### config.mk
export PLATFORM = ihp-sg13g2
export DESIGN_NAME = uart_byte_rx
export DESIGN_NICKNAME = d
export VERILOG_FILES = /design/src/rtl/uart_pkg.sv /design/src/rtl/sync_fifo.sv /design/src/rtl/uart_byte_rx.sv
export SDC_FILE = /design/constraint.sdc
export NUM_CORES = 1
export LEC_CHECK = 0
export ABC_AREA = 1
export BUFFER_PORTS_ARGS = -buffer_cell sg13g2_buf_2
export CAP_MARGIN = 10
export CORE_MARGIN = 20
export CORE_UTILIZATION = 30
export DETAILED_ROUTE_END_ITERATION = 6
export PLACE_DENSITY = 0.48
export SYNTH_ARGS = -nofsm -noshare
export SYNTH_HDL_FRONTEND = slang
export SYNTH_SLANG_ARGS = --single-unit
### constraint.sdc
create_clock -name clk -period 1.7 [get_ports clk]
set_clock_uncertainty 0.1 [all_clocks]
set_input_delay 0.085 -clock clk [delete_from_list [all_inputs] [get_ports clk]]
set_output_delay 0.085 -clock clk [all_outputs]
set_load 0.01 [all_outputs]
### src/rtl/uart_pkg.sv
// uart_pkg -- definitions shared by the UART receive and transmit sides.
//   DEFAULT_CLK_HZ / DEFAULT_BAUD : default system clock and line rate.
//   rx_state_e                    : receive FSM state encoding.
package uart_pkg;

  localparam int DEFAULT_CLK_HZ = 50_000_000;
  localparam int DEFAULT_BAUD   = 115_200;

  typedef enum logic [1:0] {
    RX_IDLE  = 2'd0,
    RX_START = 2'd1,
    RX_DATA  = 2'd2,
    RX_STOP  = 2'd3
  } rx_state_e;

endpackage

### src/rtl/sync_fifo.sv
// sync_fifo -- single-clock show-ahead FIFO.
//   clk, rst    : clock, asynchronous active-high reset
//   wr_en_i     : push request; accepted when writable_o is high
//   wr_data_i   : data to push
//   rd_en_i     : pop request; ignored while empty
//   rd_data_o   : head entry (0 while empty)
//   empty_o     : no entries
//   full_o      : DEPTH entries
//   writable_o  : a push this cycle will be accepted (not full, or full with a pop)
module sync_fifo #(
  parameter int WIDTH = 8,
  parameter int DEPTH = 4
) (
  input  logic             clk,
  input  logic             rst,
  input  logic             wr_en_i,
  input  logic [WIDTH-1:0] wr_data_i,
  input  logic             rd_en_i,
  output logic [WIDTH-1:0] rd_data_o,
  output logic             empty_o,
  output logic             full_o,
  output logic             writable_o
);

  localparam int AW = $clog2(DEPTH);
  localparam int CW = AW + 1;
  localparam logic [CW-1:0] COUNT_FULL = CW'(DEPTH);

  logic [WIDTH-1:0] mem_q [DEPTH];
  logic [AW-1:0]    wr_ptr_q;
  logic [AW-1:0]    rd_ptr_q;
  logic [CW-1:0]    count_q;

  logic pop_d;
  logic push_d;

  // A pop on an empty FIFO is dropped, so a simultaneous push/pop on empty
  // degenerates into a plain push.
  assign pop_d      = rd_en_i && (count_q != '0);
  assign writable_o = (count_q != COUNT_FULL) || pop_d;
  assign push_d     = wr_en_i && writable_o;

  assign empty_o   = (count_q == '0);
  assign full_o    = (count_q == COUNT_FULL);
  assign rd_data_o = empty_o ? '0 : mem_q[rd_ptr_q];

  // Storage is not reset; the output mux hides stale contents while empty.
  always_ff @(posedge clk) begin
    if (push_d) begin
      mem_q[wr_ptr_q] <= wr_data_i;
    end
  end

  // Pointers are AW bits wide and DEPTH is a power of two, so they wrap
  // modulo DEPTH naturally.
  always_ff @(posedge clk or posedge rst) begin
    if (rst) begin
      wr_ptr_q <= '0;
      rd_ptr_q <= '0;
      count_q  <= '0;
    end else begin
      if (push_d) wr_ptr_q <= wr_ptr_q + AW'(1);
      if (pop_d)  rd_ptr_q <= rd_ptr_q + AW'(1);
      case ({push_d, pop_d})
        2'b10:   count_q <= count_q + CW'(1);
        2'b01:   count_q <= count_q - CW'(1);
        default: count_q <= count_q;
      endcase
    end
  end

endmodule

### src/rtl/uart_byte_rx.sv
// uart_byte_rx -- 8N1 UART receiver with a small receive FIFO.
//   clk, rst    : sole clock (rising edge), asynchronous active-high reset
//   rx          : asynchronous serial line, idle high
//   rd_en       : pop the head byte
//   rd_data     : head byte (show-ahead), 0 while empty
//   empty, full : FIFO status
//   frame_err   : one-cycle pulse when a stop bit is sampled low
//   overrun     : one-cycle pulse when a good byte is dropped (FIFO full)
//   dbg_state_o : current receive FSM state
module uart_byte_rx
  import uart_pkg::*;
#(
  parameter int CLK_HZ = DEFAULT_CLK_HZ,
  parameter int BAUD   = DEFAULT_BAUD,
  parameter int DEPTH  = 4
) (
  input  logic       clk,
  input  logic       rst,
  input  logic       rx,
  input  logic       rd_en,
  output logic [7:0] rd_data,
  output logic       empty,
  output logic       full,
  output logic       frame_err,
  output logic       overrun,
  output rx_state_e  dbg_state_o
);

  localparam int CLKS_PER_BIT = CLK_HZ / BAUD;
  localparam int CNTW         = $clog2(CLKS_PER_BIT);
  localparam logic [CNTW-1:0] CNT_FULL = CNTW'(CLKS_PER_BIT - 1);
  localparam logic [CNTW-1:0] CNT_HALF = CNTW'(CLKS_PER_BIT / 2 - 1);

  logic            rx_meta_q;
  logic            rx_s_q;
  logic            rx_prev_q;
  rx_state_e       state_q;
  logic [CNTW-1:0] cnt_q;
  logic [2:0]      bit_idx_q;
  logic [7:0]      shift_q;
  logic            frame_err_q;
  logic            overrun_q;

  logic stop_tick_d;
  logic push_d;
  logic fifo_writable;

  // The byte is handed to the FIFO combinationally on the stop-sample cycle,
  // so empty drops on the very next cycle.
  assign stop_tick_d = (state_q == RX_STOP) && (cnt_q == CNT_FULL);
  assign push_d      = stop_tick_d && rx_s_q;

  always_ff @(posedge clk or posedge rst) begin
    if (rst) begin
      rx_meta_q   <= 1'b1;
      rx_s_q      <= 1'b1;
      rx_prev_q   <= 1'b1;
      state_q     <= RX_IDLE;
      cnt_q       <= '0;
      bit_idx_q   <= '0;
      shift_q     <= '0;
      frame_err_q <= 1'b0;
      overrun_q   <= 1'b0;
    end else begin
      rx_meta_q   <= rx;
      rx_s_q      <= rx_meta_q;
      rx_prev_q   <= rx_s_q;
      frame_err_q <= 1'b0;
      overrun_q   <= 1'b0;

      case (state_q)
        RX_IDLE: begin
          // Edge-triggered: a line stuck low cannot start a second frame.
          if (rx_prev_q && !rx_s_q) begin
            state_q <= RX_START;
            cnt_q   <= '0;
          end
        end

        RX_START: begin
          if (cnt_q == CNT_HALF) begin
            cnt_q <= '0;
            if (!rx_s_q) begin
              state_q   <= RX_DATA;
              bit_idx_q <= '0;
            end else begin
              state_q <= RX_IDLE;  // glitch, silently dropped
            end
          end else begin
            cnt_q <= cnt_q + CNTW'(1);
          end
        end

        RX_DATA: begin
          if (cnt_q == CNT_FULL) begin
            cnt_q   <= '0;
            shift_q <= {rx_s_q, shift_q[7:1]};  // LSB arrives first
            if (bit_idx_q == 3'd7) begin
              state_q <= RX_STOP;
            end else begin
              bit_idx_q <= bit_idx_q + 3'd1;
            end
          end else begin
            cnt_q <= cnt_q + CNTW'(1);
          end
        end

        RX_STOP: begin
          if (cnt_q == CNT_FULL) begin
            cnt_q   <= '0;
            state_q <= RX_IDLE;
            if (!rx_s_q) begin
              frame_err_q <= 1'b1;
            end else if (!fifo_writable) begin
              overrun_q <= 1'b1;
            end
          end else begin
            cnt_q <= cnt_q + CNTW'(1);
          end
        end

        default: begin
          state_q <= RX_IDLE;
          cnt_q   <= '0;
        end
      endcase
    end
  end

  sync_fifo #(
    .WIDTH (8),
    .DEPTH (DEPTH)
  ) u_fifo (
    .clk        (clk),
    .rst        (rst),
    .wr_en_i    (push_d),
    .wr_data_i  (shift_q),
    .rd_en_i    (rd_en),
    .rd_data_o  (rd_data),
    .empty_o    (empty),
    .full_o     (full),
    .writable_o (fifo_writable)
  );

  assign frame_err   = frame_err_q;
  assign overrun     = overrun_q;
  assign dbg_state_o = state_q;

endmodule

==> flow_metrics.env, run 1 <==
export IMPL_status="complete, but fails checks"
export IMPL_violations="fanout limit"
export IMPL_syn_inst=368
export IMPL_ctsHtreeMaxLevel=4
export IMPL_cp_max_fo=8
export IMPL_relSlewSlack=0.876
export IMPL_crit_required_ps=1760
export IMPL_synth_compound_area_frac=0.135
export IMPL_ir_drop_v=0.0130
export IMPL_insertion_delay_ps=290
export IMPL_fin_util=0.380
export IMPL_critPathKind="reg -> reg"
export IMPL_hold_viol=0
export IMPL_ys_seq_area_frac=0.556
export IMPL_yosys_warnings=1
export IMPL_route_detailed_drc=0
export IMPL_first_pass_iters=5
export IMPL_finalSetupTns_ps=0
export IMPL_globalRouteTotalUtil=0.0449
export IMPL_path_cells="nand2_2, nor2_2, nand3_1, nor3_2, nand2_2, buf_1, nor3_2, o21ai_1"
export IMPL_die_area_mm2=0.0321
export IMPL_die_h_um=179
export IMPL_antenna_found_initial=0
export IMPL_core_area_mm2=0.0189
export IMPL_wl_per_cell_um=21.2
export IMPL_fp_dieW_um=179
export IMPL_ys_types=26
export IMPL_tightest_slew_ps=311
export IMPL_cp_arrival_ps=1570
export IMPL_dr_wl_metal3_um=4830
export IMPL_internal_power_mw=3.64
export IMPL_dp_slack_ps=174
export IMPL_gr_total_overflow=0
export IMPL_startpoint_type="flop"
export IMPL_p_leak_nw=774
export IMPL_yosysMostFrequentCell="dfrbpq_1"
export IMPL_muxShareOfSynthArea=0.0219
export IMPL_via_per_inst=5.50
export IMPL_drt_metal2_wl_um=4820
export IMPL_grt_pass1_vias=2600
export IMPL_num_fill_cells=1181
export IMPL_p_total_mw=4.50
export IMPL_tritoncts="built"
export IMPL_switchingPower_mw=0.852
export IMPL_dp_hpwl_um=7320
export IMPL_pwr_share_clk=0.448
export IMPL_gp_congestion=0.470
export IMPL_worst_path_buf_inv=1
export IMPL_pin_count=18
export IMPL_postSynthAreaPerCell_um2=15.8
export IMPL_syn_area_mm2=0.00581
export IMPL_initial_core_util=0.308
export IMPL_synth_xor_area_share=0.0200
export IMPL_wl_metal4_um=189
export IMPL_synth_comb_area_leader="simple AND/OR/NAND/NOR gates"
export IMPL_p_per_area_mw_per_mm2=626
export IMPL_cpMaxStageDelayCell="nor3_2"
export IMPL_root_buffer="buf_8"
export IMPL_drv_fanout=1
export IMPL_synth_top_area_cell="dfrbpq_1"
export IMPL_max_freq_mhz=664
export IMPL_area_growth_syn_to_layout_pct=23.5
export IMPL_yosys_area_share_simple=0.190
export IMPL_cts_buffers=17
export IMPL_cts_sinks=66
export IMPL_synth_top_cells_by_area="dfrbpq_1 (56%), o21ai_1 (8.7%), nand2_1 (7.7%)"
export IMPL_synth_flop_cell="dfrbpq_1"
export IMPL_grt_setup_unrepaired="no"
export IMPL_final_antenna_net_count=0
export IMPL_hp_class="in -> async"
export IMPL_cp_top_family="simple AND/OR/NAND/NOR gates"
export IMPL_grt_pass1_wl_um=15800
export IMPL_maxCapViolCount=0
export IMPL_crit_path_end_kind="flop"
export IMPL_nets=457
export IMPL_p_comb_frac=0.075
export IMPL_swShare=0.190
export IMPL_placement_rows=36
export IMPL_seqPwrFrac=0.478
export IMPL_drive_gt1_frac=0.120
export IMPL_tapCellCount=0
export IMPL_port_buffers=17
export IMPL_setup_violations=0
export IMPL_synth_commonest_cells="dfrbpq_1 (66), nand2_1 (62), inv_1 (61)"
export IMPL_finalCritPeriodShare=0.886
export IMPL_slew_viol_final=0
export IMPL_slowest_delay_ps=260
export IMPL_n_antenna_cell=0
export IMPL_finalCriticalPeriod_ps=1510
export IMPL_layout_setup_ws_ps=193
export IMPL_ys_ff_latch=66
export IMPL_wirelength_um=9840
export IMPL_num_vias=2558
export IMPL_cts_buffer_depth=2
export IMPL_finalHoldWorstSlack_ps=55.4
export IMPL_drt_iter0_markers=100
export IMPL_clkTransAtPathRegs_ps=30
export IMPL_synth_top_area_frac=0.556
export IMPL_grt_max_degree=17
export IMPL_rrSetupSlack_ps=190
==> per-stage QoR <==
step / std cells / instance area, µm²
after floorplan: 399 / 6040
after global placement: 430 / 6270
after detailed placement: 430 / 6270
after CTS: 463 / 7130
after global routing: 465 / 7180
final: 465 / 7180
==> layout by cell type (no fill, tap or decap), types with 2 or more instances in the layout <==
master         Yosys  routed
buf_1              5      19
mux2_1             7       7
inv_1             61      75
o21ai_1           56      56
tiehi              1      32
nor2_1            24      24
a21oi_1           28      28
nand2_2            6       6
xor2_1             2       2
nand4_1            2       2
nand2_1           62      62
nand2b_1           4       4
dlygate4sd3_1      0       2
nor3_1            12      12
dfrbpq_1          66      66
nor3_2             8       8
xnor2_1            6       6
buf_16             0      16
nand3_1            7       7
buf_2              0      19
nor2_2             2       2
buf_8              2       4
==> cell type report <==
| cell class | instances | area, µm² | area share |
|---|---|---|---|
| sequential | 66 | 3230 | 0.450 |
| clock buffer | 17 | 749 | 0.104 |
| clock inverter | 14 | 76.2 | 0.0106 |
| multi-input combinational | 231 | 2130 | 0.297 |
| timing repair buffer | 43 | 414 | 0.0576 |
| tie | 32 | 232 | 0.0324 |
| inverter | 62 | 339 | 0.0473 |
==> metal layers <==
layer,part of all wire,up-vias,global-route usage
Metal4,0.019,2,0
Metal3,0.49,44,0.0809
Metal5,0.00020,-,0
Metal1,-,1390,-
Metal2,0.49,1122,0.101
==> worst paths after layout <==
kind                                 startpoint                             to  cells after the start
max in group asynchronous                   rst  u_fifo.count_q[2]$_DFFE_PP0P_                      4
hold reg to reg             rx_meta_q$_DFF_PP1_               rx_s_q$_DFF_PP1_                      0
min in group clk            rx_meta_q$_DFF_PP1_               rx_s_q$_DFF_PP1_                      0
setup reg to reg           cnt_q[5]$_DFFE_PP0P_   u_fifo.mem_q[0][4]$_DFFE_PP_                      8
hold / removal                              rst       bit_idx_q[1]$_DFFE_PP0P_                      2
setup / recovery           cnt_q[5]$_DFFE_PP0P_   u_fifo.mem_q[0][4]$_DFFE_PP_                      8
==> logic make-up after synthesis <==
group	after synthesis
multiplexers	7
AO/OA/AOI/OAI	86
other	1
XOR/XNOR	8
buffers and inverters	70
flip-flops	66
AND/OR/NAND/NOR	130
==> what timing repair did <==
action                     in CTS  in global routing
hold buffers                    2                  0
gates resized for setup         0                  0
hold endpoints to repair        3                  0
setup endpoints to repair       0                 14
setup buffers                   0                  2
==> power groups by stage <==
stage	Combinational, mW	Sequential (mW)	Clock, mW
floorplan	0.232	2.16	0
global placement	0.335	2.17	0
detailed placement	0.336	2.17	0
CTS	0.341	2.15	2.05
global route	0.383	2.16	2.12
finish	0.335	2.15	2.01
==> sequential cells by signal (all words and copies together) (netlist names) <==
name and count:
shift_q 8, u_fifo.rd_ptr_q 2, cnt_q 9, u_fifo.wr_ptr_q 2, rx_s_q 1, rx_prev_q 1, u_fifo.mem_q 32, overrun 1
dbg_state_o 2, bit_idx_q 3, rx_meta_q 1, frame_err 1, u_fifo.count_q 3
Note: power is estimated with default switching activity, not from simulation.
==> run 2: changes to the inputs <==
CORE_ASPECT_RATIO = 1.5   (was not set)
==> flow_metrics.env, run 2 (synthesis results as in run 1) <==
export IMPL_maxCapViolCount=0
export IMPL_switchingPower_mw=0.851
export IMPL_via_per_inst=5.48
export IMPL_relSlewSlack=0.867
export IMPL_placed_cells=433
export IMPL_num_vias=2561
export IMPL_design_area_mm2=0.00717
export IMPL_tritoncts="built"
export IMPL_status="complete, but fails checks"
export IMPL_swShare=0.189
export IMPL_clkTransAtPathRegs_ps=30
export IMPL_instances_no_fill=467
export IMPL_grt_pass1_vias=2648
export IMPL_num_fill_cells=1230
export IMPL_gr_total_overflow=0
export IMPL_pwr_share_clk=0.447
export IMPL_top_regs="u_fifo.mem_q (32), cnt_q (9), shift_q (8)"
export IMPL_first_pass_iters=4
export IMPL_cp_arrival_ps=1610
export IMPL_drt_iter0_markers=150
export IMPL_finalSetupTns_ps=0
export IMPL_crit_path_end_kind="flop"
export IMPL_antenna_found_initial=0
export IMPL_port_buffers=17
export IMPL_final_cell_mix="inv_1 (75), dfrbpq_1 (66), nand2_1 (62)"
export IMPL_drv_fanout=1
export IMPL_multi_input_area_mm2=0.00213
export IMPL_internal_power_mw=3.65
export IMPL_cp_max_fo=8
export IMPL_gp_congestion=0.490
export IMPL_root_buffer="buf_8"
export IMPL_wirelength_um=10600
export IMPL_seq_area_mm2=0.00323
export IMPL_finalCriticalPeriod_ps=1550
export IMPL_seqPwrFrac=0.479
export IMPL_p_comb_frac=0.074
export IMPL_final_antenna_net_count=0
export IMPL_cts_buffers=17
export IMPL_drive_gt1_frac=0.118
export IMPL_dp_hpwl_um=8080
export IMPL_grt_setup_unrepaired="no"
export IMPL_die_h_um=210
export IMPL_startpoint_type="flop"
export IMPL_ir_drop_v=0.00594
export IMPL_hp_class="in -> async"
export IMPL_final_common_cell="inv_1"
export IMPL_n_antenna_cell=0
export IMPL_route_detailed_drc=0
export IMPL_p_per_area_mw_per_mm2=627
export IMPL_die_area_mm2=0.0323
export IMPL_violations="fanout limit"
export IMPL_cts_buffer_depth=2
export IMPL_tightest_slew_ps=333
export IMPL_fp_dieW_um=154
export IMPL_grt_max_degree=17
export IMPL_max_freq_mhz=645
export IMPL_p_leak_nw=762
export IMPL_grt_pass1_wl_um=17000
export IMPL_area_growth_syn_to_layout_pct=23.3
export IMPL_ctsHtreeMaxLevel=4
export IMPL_critPathKind="reg -> reg"
export IMPL_top_register="u_fifo.mem_q"
export IMPL_nets=459
export IMPL_post_cts_resized=0
export IMPL_hold_viol=0
export IMPL_slew_viol_final=0
export IMPL_wl_per_cell_um=22.7
export IMPL_finalCritPeriodShare=0.912
export IMPL_crit_required_ps=1760
export IMPL_initial_core_util=0.308
export IMPL_globalRouteTotalUtil=0.0480
export IMPL_setup_violations=0
export IMPL_cts_sinks=66
export IMPL_pin_count=18
export IMPL_placement_rows=44
export IMPL_insertion_delay_ps=300
export IMPL_placement_cell_area_mm2=0.00629
export IMPL_core_area_mm2=0.0188
export IMPL_tapCellCount=0
export IMPL_largest_reg_flops=32
-- run 2: cell types whose count changed in the layout (fill, tap and decap cells not counted) --
cell	change
buf_4	+1
buf_1	+3
buf_8	-2
-- run 2: worst paths after layout --
kind	endpoint	cells past startpoint	start	slack (ps)
setup / recovery	u_fifo.mem_q[0][2]$_DFFE_PP_	8	cnt_q[7]$_DFFE_PP0P_	150
hold / removal	u_fifo.rd_ptr_q[0]$_DFFE_PP0P_	2	rst	50
setup reg to reg	u_fifo.mem_q[0][2]$_DFFE_PP_	8	cnt_q[7]$_DFFE_PP0P_	150
hold reg to reg	rx_s_q$_DFF_PP1_	0	rx_meta_q$_DFF_PP1_	90
max in group asynchronous	bit_idx_q[2]$_DFFE_PP0P_	3	rst	1150
min in group clk	rx_s_q$_DFF_PP1_	0	rx_meta_q$_DFF_PP1_	90
-- run 2: timing repair --
action | CTS | global route
hold buffers | 2 | 0
endpoints found under the hold margin | 3 | 0
setup buffers | 0 | 1
setup endpoints to repair | 0 | 5
-- run 2: layout make-up --
class                      instances  share of cell area
inverter                          62              0.0473
sequential                        66               0.451
timing repair buffer              45              0.0562
tie                               32              0.0324
clock buffer                      17               0.105
clock inverter                    14              0.0106
multi-input combinational        231               0.298
-- run 2: power groups by stage --
stage	logic, mW	registers [mW]	clock network, mW
finish	0.333	2.15	2.01
global route	0.384	2.16	2.12
CTS	0.338	2.15	2.05
detailed placement	0.333	2.17	0
global placement	0.330	2.17	0
floorplan	0.232	2.16	0
-- run 2: critical path, cell delays in order (launching register included) --
cell	delay (ps)
dfrbpq_1	220
nand2_2	70
nor2_2	70
nand3_1	160
nor3_2	130
nand2_2	80
buf_1	180
nor3_2	320
o21ai_1	100
-- run 2: stage by stage --
| stage | utilization | power (mW) | hold slack [ps] | setup slack (ps) |
|---|---|---|---|---|
| 6_report | 0.380 | 4.50 | 52.7 | 149 |
| 5_1_grt | 0.380 | 4.66 | 65.9 | 29.5 |
| 4_1_cts | 0.379 | 4.54 | 56.0 | 116 |
| 3_5_place_dp | 0.334 | 2.50 | 88.1 | 140 |
| 3_3_place_gp | 0.334 | 2.50 | 85.6 | 182 |
| 2_1_floorplan | - | 2.39 | 35.8 | 375 |
-- run 2: routing by layer --
metal | track usage | vias up | routed length (µm)
Metal5 | 0 | - | 0
Metal4 | 0 | 0 | 190
Metal3 | 0.0685 | 30 | 4170
Metal2 | 0.131 | 1134 | 6260
Metal1 | - | 1397 | -
